**config.mk**
```make
export PLATFORM = asap7
export DESIGN_NAME = otl_capture_ctrl
export DESIGN_NICKNAME = d
export VERILOG_FILES = /design/src/rtl/otl_capture_ctrl.sv
export SDC_FILE = /design/constraint.sdc
export NUM_CORES = 1
export LEC_CHECK = 0
export BUFFER_PORTS_ARGS = -buffer_cell BUFx2_ASAP7_75t_R
export CAP_MARGIN = 20
export CORE_MARGIN = 1.5
export CORE_UTILIZATION = 55
export CORNER = BC
export CTS_BUF_LIST = BUFx4_ASAP7_75t_R BUFx8_ASAP7_75t_R
export DETAILED_ROUTE_END_ITERATION = 12
export GPL_TIMING_DRIVEN = 1
export PLACE_DENSITY = 0.73
export SYNTH_ARGS = -nofsm -noshare
export SYNTH_HDL_FRONTEND = slang
export SYNTH_SLANG_ARGS = --single-unit
```
**constraint.sdc**
```tcl
# times in ps, capacitances in fF
create_clock -name clk -period 540 [get_ports clk]
set_clock_uncertainty 20 [all_clocks]
set_input_delay 0 -clock clk [delete_from_list [all_inputs] [get_ports clk]]
set_output_delay 0 -clock clk [all_outputs]
set_load 3 [all_outputs]
```
**src/rtl/otl_capture_ctrl.sv**
```systemverilog
// Capture sequencer: arms on software request, optionally waits for a trigger,
// stores exactly len_i packed words in a FWFT FIFO and streams them out.
module otl_capture_ctrl #(
   parameter int DEPTH_LOG2 = 3,
   parameter int LEN_W      = 16
) (
   input  logic             clk,
   input  logic             rst_n,
   input  logic             arm_i,
   input  logic             abort_i,
   input  logic [LEN_W-1:0] len_i,
   input  logic             trig_mode_i,
   input  logic             trig_i,
   input  logic [31:0]      data_i,
   input  logic             frame_i,
   output logic [31:0]      data_o,
   output logic             valid_o,
   input  logic             ready_i,
   output logic             last_o,
   output logic             busy_o,
   output logic             done_o,
   output logic             ovf_o,
   output logic [LEN_W-1:0] count_o
);
   localparam int DEPTH = 1 << DEPTH_LOG2;
   localparam logic [DEPTH_LOG2:0] PTR_ONE = 1;
   localparam logic [LEN_W-1:0]    CNT_ONE = 1;

   typedef enum logic [1:0] {S_IDLE, S_WAIT_TRIG, S_CAPTURE, S_DRAIN} state_t;

   state_t              r_state, w_state_nxt;
   logic [DEPTH_LOG2:0] r_wptr, r_rptr;
   logic [32:0]         r_mem [DEPTH];
   logic [LEN_W-1:0]    r_len, r_cnt;
   logic                r_ovf, r_done;

   logic [32:0]      w_head;
   logic [LEN_W-1:0] w_cnt_inc;
   logic             w_empty, w_full, w_pop, w_cap, w_push, w_drop;
   logic             w_final, w_arm_ok, w_final_pop;

   assign w_empty   = (r_wptr == r_rptr);
   assign w_full    = (r_wptr[DEPTH_LOG2] != r_rptr[DEPTH_LOG2]) &&
                      (r_wptr[DEPTH_LOG2-1:0] == r_rptr[DEPTH_LOG2-1:0]);
   assign w_head    = r_mem[r_rptr[DEPTH_LOG2-1:0]];
   // Abort wins over every other action in the same cycle.
   assign w_pop     = !w_empty && ready_i && !abort_i;
   assign w_cap     = (r_state == S_CAPTURE) && frame_i && !abort_i;
   assign w_push    = w_cap && !w_full;
   assign w_drop    = w_cap && w_full;
   assign w_cnt_inc = r_cnt + CNT_ONE;
   assign w_final   = w_push && (w_cnt_inc == r_len);
   assign w_arm_ok  = (r_state == S_IDLE) && arm_i && (len_i != '0) && !abort_i;
   assign w_final_pop = (r_state == S_DRAIN) && w_pop && w_head[32];

   always_ff @(posedge clk) begin
      if (!rst_n) r_state <= S_IDLE;
      else        r_state <= w_state_nxt;
   end

   always_comb begin
      w_state_nxt = r_state;
      if (abort_i) begin
         w_state_nxt = S_IDLE;
      end else begin
         case (r_state)
            S_IDLE:      if (w_arm_ok) w_state_nxt = trig_mode_i ? S_WAIT_TRIG : S_CAPTURE;
            S_WAIT_TRIG: if (trig_i) w_state_nxt = S_CAPTURE;
            S_CAPTURE:   if (w_final) w_state_nxt = S_DRAIN;
            S_DRAIN:     if (w_final_pop) w_state_nxt = S_IDLE;
            default:     w_state_nxt = S_IDLE;
         endcase
      end
   end

   always_ff @(posedge clk) begin
      if (!rst_n) begin
         r_wptr <= '0;
         r_rptr <= '0;
         r_len  <= '0;
         r_cnt  <= '0;
         r_ovf  <= 1'b0;
         r_done <= 1'b0;
      end else begin
         r_done <= w_final_pop;
         if (abort_i) begin
            r_wptr <= '0;
            r_rptr <= '0;
         end else begin
            if (w_push) r_wptr <= r_wptr + PTR_ONE;
            if (w_pop)  r_rptr <= r_rptr + PTR_ONE;
         end
         if (w_arm_ok) begin
            r_len <= len_i;
            r_cnt <= '0;
            r_ovf <= 1'b0;
         end else begin
            if (w_push) r_cnt <= w_cnt_inc;
            if (w_drop) r_ovf <= 1'b1;
         end
      end
   end

   // Storage is not reset; contents are only observed through valid_o.
   always_ff @(posedge clk) begin
      if (w_push) r_mem[r_wptr[DEPTH_LOG2-1:0]] <= {w_final, data_i};
   end

   assign valid_o = !w_empty;
   assign data_o  = valid_o ? w_head[31:0] : 32'h0;
   assign last_o  = valid_o && w_head[32];
   assign busy_o  = (r_state != S_IDLE);
   assign done_o  = r_done;
   assign ovf_o   = r_ovf;
   assign count_o = r_cnt;
endmodule

```
==> results of run 1 <==
power groups by stage:
stage               Combinational (mW)  Clock, mW  Sequential [mW]
finish                           0.265      0.724            0.959
global route                     0.275      0.760            0.960
CTS                              0.252      0.729            0.959
detailed placement               0.200          0            0.987
global placement                 0.199          0            0.987
floorplan                        0.167          0            0.985
cell families (layout without fill, tap and decap cells):
kind of cell | after synthesis | after routing | share of synthesized area [%]
AOI/OAI and AO/OA | 442 | 442 | 20.6
xor gates and xnor gates | 38 | 38 | 2.88
buffers and inverters | 292 | 792 | 8.32
DFF | 311 | 311 | 42.4
and+or+nand+nor | 618 | 618 | 25.8
worst reg2reg max path, delay by kind of cell, from the launching register on:
family | cells | stage delay [ps]
buf+inv | 4 | 161
compound gates | 1 | 93
simple gates | 4 | 80
flops | 1 | 36
final timing paths:
check / to / slack (ps) / from / depth (start not counted)
hold / removal: r_mem[5][18] / 4 / data_i[18] / 8
setup / recovery: last_o / 123 / flop / 6
setup reg to reg: r_state[1] / 144 / flop / 9
hold reg to reg: ovf_o / 27 / ovf_o / 2
cells in the final DEF (no fill, tap or decap), types with 2 or more instances in the layout:
master,netlist,final
BUFx2,92,548
DFFHQNx1,311,310
NOR2x1,270,270
AO21x1,262,262
INVx1,166,166
NAND2x1,157,157
OA211x2,153,153
OR3x1,75,75
AND3x1,49,49
BUFx8,0,38
XNOR2x2,27,27
BUFx4,0,20
AND2x2,17,17
OR4x1,11,11
OR2x2,11,11
OA21x2,9,9
AO21x2,8,8
OAI21x1,7,7
BUFx3,16,7
XOR2x2,6,6
AND4x1,12,6
AND4x2,0,6
BUFx6f,11,5
OR5x1,4,4
NOR3x1,3,3
XNOR2x1,3,3
AND5x1,3,3
INVx4,0,3
INVx2,0,3
XOR2x1,2,2
AND3x2,2,2
sequential cells by signal (all words and copies together), names as in the netlist, named ones only:
register,cells
count_o,16
r_mem,264
r_state,2
ovf_o,1
done_o,1
r_wptr,4
r_len,16
r_rptr,4
metrics by stage:
| step | worst slack (ps) | instances |
|---|---|---|
| after floorplan | 277 | 1701 |
| after global placement | 181 | 1839 |
| after detailed placement | 179 | 1839 |
| after CTS | 133 | 2289 |
| after global routing | 108 | 2345 |
| final | 123 | 2345 |
layer usage:
| layer | global-route usage, % | up-vias |
|---|---|---|
| M7 | 0 | - |
| M6 | 0 | 0 |
| M5 | 2.72 | 0 |
| M4 | 2.22 | 165 |
| M3 | 21.1 | 825 |
| M2 | 23.5 | 8661 |
| M1 | - | 6576 |
area by class of cell:
type / count / area [sq um]
well taps: 144 / 4.20
flip-flops and latches: 311 / 90.7
clock buffers: 58 / 8.69
clock inverters: 7 / 0.510
fillers: 1924 / 124
repair buffers: 561 / 41.6
multi-input cells: 1098 / 105
inverters: 166 / 7.26
cell usage after synthesis, types with 2 or more instances:
master      n  area [sq um]
BUFx4f      7         0.816
AND2x2     17          1.49
OR4x1      11          1.12
OR5x1       4         0.467
BUFx3      16          1.40
AND3x1     49          4.29
INVx1     166          7.26
NOR3x1      3         0.481
AO21x2      8         0.816
XNOR2x1     3         0.525
NAND2x1   157          13.7
XNOR2x2    27          4.33
BUFx2      92          6.71
AND4x1     12          1.22
DFFHQNx1  311          90.7
OR3x1      75          6.56
NOR2x1    270          23.6
XOR2x1      2         0.350
AND3x2      2         0.204
OA21x2      9         0.919
OAI21x1     7         0.816
OA211x2   153          17.8
XOR2x2      6         0.962
AND5x1      3         0.350
AO21x1    262          22.9
BUFx6f     11          1.60
OR2x2      11         0.962
==> results_dict.tcl, run 1 <==
set metrics [dict create \
    worst_pin_slew_ps 311 \
    async_flop_share_pct 0 \
    fin_area_sq_um 258 \
    cts_root_buf "BUFx4" \
    cts_made_buffers 37 \
    num_rows 72 \
    ys_types 34 \
    grt-ovfl-total 0 \
    drc 0 \
    p_switching_mw 0.439 \
    synthCells 1701 \
    synth.ff_latch_count 311 \
    wl_m4_um 409 \
    netSwitchingFraction_pct 22.5 \
    first_pass_iters 4 \
    portBuffers 108 \
    max_freq_ghz 2.40 \
    pwr-share-comb_pct 13.6 \
    routed_wl_mm 4.60 \
    finalHoldViolCount 0 \
    final_nets 2231 \
    ant_nets 0 \
    die_h_um 22.7 \
    dieWidth_um 22.7 \
    vias 16200 \
    crit_family "buffers and inverters" \
    clock_latency_ps 75 \
    internal-power_mw 1.51 \
    crit_type "reg -> out" \
    path_clk_slew_ps 12 \
    design.core.area_sq_um 382 \
    post_cts_resized 0 \
    gp_congestion 0.547 \
    peakVddDrop_uv 2760 \
    cts_tree "done" \
    cap_violations 0 \
    drt_iter0_drc 337 \
    diodes 0 \
    cts_num_sinks 311 \
    clockBufferDepth 3 \
    crit_path_max_fanout 35 \
    power.density_mw_per_mm2 7540 \
    max-slew-margin-rel_pct 2.87 \
    tns_ps 0 \
    dr_wl_m3_mm 2.26 \
    syn-num-nets 1757 \
    dp_hpwl_mm 2.40 \
    status "completed" \
    yosysSeqAreaShare_pct 42.4 \
    setup_viol 0 \
    dr.max_layer_used "M5" \
    clockPowerShare_pct 37.2 \
    p_leak_nw 174 \
    cpMaxStageDelayCell "INVx1" \
    io_pins 109 \
    endpoint_kind "primary output" \
    htreeDepth 2 \
    yosysWarnings 1 \
    crit_buf_inv 3 \
    required_ps 520 \
    grt_pass1_wl_mm 7.02 \
    vias_per_cell 6.92 \
    layout-drive-gt1-share_pct 39.6 \
    slew_viol_final 0 \
    initial_core_util_pct 56.0 \
    period_minus_slack_ps 417 \
    fin_total_pwr_mw 1.95 \
    routedWlPerCell_um 1.96 \
    syn_to_final_growth_pct 20.9 \
    syn_area_sq_um 214 \
    rsz0062_at_grt "no" \
    cpPeakStageDelay_ps 92 \
    hold_class "in -> reg" \
    hold_slack_ps 3.57 \
    wl_m2_mm 1.76 \
    cts_setup_buffers 0 \
    cp_cell_sequence "BUFx3 > INVx1 > OA211x2 > OR3x1 > AND3x1 > BUFx2" \
    finalCritPeriodShare_pct 77.3 \
    dieArea_sq_um 516 \
    cp-start-kind "flop" \
    synth.avg_cell_area_sq_um 0.126 \
    seqPwrFrac_pct 49.2 \
    grt_max_degree 81 \
    post-route-util_pct 67.6 \
    arrival_ps 397 \
    grtUsageTotal_pct 10.2 \
    grt_pass1_vias 14700 \
    hold_buffers 385 \
    synthFlopType "DFFHQNx1" \
    postPlaceCellArea_sq_um 217 \
]
(Power assumes the default switching activity.)
==> inputs of run 2 (changes only) <==
Settings changed: ABC_AREA set to 1, PLACE_DENSITY 0.73 to 0.76.
Clock period 540 ps to 335 ps, I/O delays scaled along.
==> run 2 against run 1 <==
Clock power grew 64%. Sequential power is 64% higher. Synthesized cell count is 1.1% lower. Total power up 63%. Hold slack worse by 0.53 ps. Die area about the same. Sequential share of layout area fell by 0.099 points. Synthesized area about the same. Critical endpoint is now data_o[20].
==> results_dict.tcl, run 2 <==
set metrics [dict create \
    status "completed" \
    num_rows 72 \
    vias 16600 \
    power.density_mw_per_mm2 12300 \
    crit_family "buffers and inverters" \
    dr_wl_m3_mm 2.35 \
    p_leak_nw 170 \
    tns_ps 0 \
    cpMostUsedCell "AO21x1" \
    ys_types 29 \
    wl_m4_um 536 \
    design.core.area_sq_um 382 \
    vias_per_cell 7.21 \
    worst_pin_slew_ps 133 \
    rsz0062_at_grt "no" \
    cpPeakStageDelay_ps 49 \
    dieWidth_um 22.7 \
    layout-drive-gt1-share_pct 33.7 \
    setup_viol 0 \
    ant_nets 0 \
    r2r_slack_ps 23 \
    syn_area_sq_um 214 \
    cts_root_buf "BUFx4" \
    instances_no_fill 2309 \
    layout_common_cells "AO21x1 (534), BUFx2 (506), NOR2x1 (340)" \
    min_to "r_mem[6][4]" \
    max_freq_ghz 3.15 \
    cts_tree "done" \
    portBuffers 108 \
    async_flop_share_pct 0 \
    synthFlopType "DFFHQNx1" \
    cap_violations 0 \
    cp_cell_sequence "INVx4 > BUFx24 > AO21x1 > AO21x1 > AO32x1 > NOR2x1 > BUFx2" \
    synth.ff_latch_count 311 \
    die_h_um 22.7 \
    grtUsageTotal_pct 10.9 \
    synth_most_common_cell "AO21x1" \
    finalHoldViolCount 0 \
    reg2reg_to "r_mem[4][31]" \
    yosysWarnings 1 \
    htreeDepth 2 \
    syn_to_final_growth_pct 21.3 \
    crit_type "reg -> out" \
    hold_depth 8 \
    yosysSeqAreaShare_pct 42.4 \
    synth.avg_cell_area_sq_um 0.127 \
    cp-start-kind "flop" \
    dpl.cell_count 1844 \
    grt_pass1_vias 15600 \
    layout_commonest_cell "AO21x1" \
    grt_max_degree 103 \
    initial_core_util_pct 55.9 \
    finalCritPeriodShare_pct 94.8 \
    hold_class "in -> reg" \
    dp_hpwl_mm 2.74 \
    synthTopCellsByArea "DFFHQNx1 (42%), AO21x1 (22%), NOR2x1 (14%), BUFx2 (3.4%), OA21x2 (2.3%)" \
    dieArea_sq_um 516 \
    cts_made_buffers 37 \
    fin_area_sq_um 259 \
    wl_m2_mm 1.74 \
    synth_commonest_cells "AO21x1 (534), NOR2x1 (340), DFFHQNx1 (311), BUFx2 (99), INVx1 (62)" \
    io_pins 109 \
    grt_pass1_wl_mm 7.52 \
    hold_start "data_i[4]" \
    clock_latency_ps 72 \
    routedWlPerCell_um 2.08 \
    synth_area_leader_cell "DFFHQNx1" \
    arrival_ps 298 \
    max-slew-margin-rel_pct 58.6 \
    reg2reg_depth 10 \
    period_minus_slack_ps 318 \
    postPlaceCellArea_sq_um 220 \
    gp_congestion 0.561 \
    cts_num_sinks 311 \
    diodes 0 \
    final_nets 2194 \
    crit_buf_inv 3 \
    cpMaxStageDelayCell "DFFHQNx2" \
    syn-num-nets 1738 \
    synthCells 1682 \
    endpoint_kind "primary output" \
    largest_reg_flops 264 \
    first_pass_iters 4 \
    routed_wl_mm 4.80 \
    grt-ovfl-total 0 \
    synth_top_area_share_pct 42.4 \
    drc 0 \
    reg2reg_from "r_wptr[0]" \
    peakVddDrop_uv 3870 \
    crit_path_max_fanout 102 \
    required_ps 315 \
    slew_viol_final 0 \
    clockBufferDepth 3 \
    path_clk_slew_ps 13 \
    drt_iter0_drc 308 \
]
run 2: worst reg2reg max path, stage delays in order (launching register included):
cell and delay (ps):
DFFHQNx1 55, XOR2x2 34, NOR3x1 16, AOI21x1 14, BUFx2 17, BUFx6f 18
AND3x2 51, BUFx6f 33, NOR2x1 19, AO21x1 17, BUFx2 13
run 2: final cells by class:
type,count,area (sq um)
inverter,63,2.86
sequential,311,90.7
clock buffer,57,8.95
timing repair buffer,546,41.9
clock inverter,9,0.583
multi-input combinational,1179,110
tap,144,4.20
fill,1843,123
run 2: how the worst max path moves through the flow:
stage,endpoint,slack [ps],startpoint,cells past startpoint
after global placement,r_mem[5][32],34,count_o[2],11
after global routing,data_o[18],5,flop,7
after CTS,data_o[18],27,flop,7
after floorplan,r_mem[4][32],54,count_o[0],13
after detailed placement,r_mem[5][32],31,count_o[2],11
final,data_o[20],17,flop,7
run 2: power breakdown:
| part | total, mW | leakage, nW | switching [mW] | internal (mW) |
|---|---|---|---|---|
| registers | 1.57 | 41.5 | 0.0507 | 1.52 |
| clock network | 1.19 | 7.97 | 0.506 | 0.683 |
| logic | 0.426 | 121 | 0.164 | 0.262 |
| total | 3.18 | 170 | 0.720 | 2.46 |
run 2: metrics by stage:
step                utilization (%)  power (mW)  hold slack (ps)  worst slack, ps
CTS                            67.6        3.18            -20.9             27.2
finish                         67.8        3.18             3.05             17.3
detailed placement             57.7        1.94             3.82             30.6
floorplan                         -        1.88            -16.4             54.3
global placement               57.7        1.93             3.78             33.7
global route                   67.8        3.25            0.314             5.04
run 2: per-layer routing:
| metal | vias up | global-route usage (%) | share of wire, % |
|---|---|---|---|
| M7 | - | 0 | 0 |
| M6 | 0 | 0 | 0 |
| M5 | 2 | 2.73 | 3.5 |
| M4 | 177 | 2.74 | 11 |
| M3 | 1055 | 22.5 | 49 |
| M2 | 8782 | 25.0 | 36 |
| M1 | 6622 | - | - |
run 2: cells by family after synthesis:
logic type | count (synthesis) | synth area share, %
AOI/OAI and AO/OA | 676 | 29.3
xor gates and xnor gates | 12 | 0.907
buffers and inverters | 192 | 6.13
DFF | 311 | 42.4
and+or+nand+nor | 491 | 21.2
run 2: timing repair:
action | 4_1_cts | 5_1_grt
hold buffers | 384 | 14
hold endpoints to repair | 308 | 11
setup endpoints to repair | 27 | 0
gates resized for setup | 2 | 0
setup buffers | 1 | 0
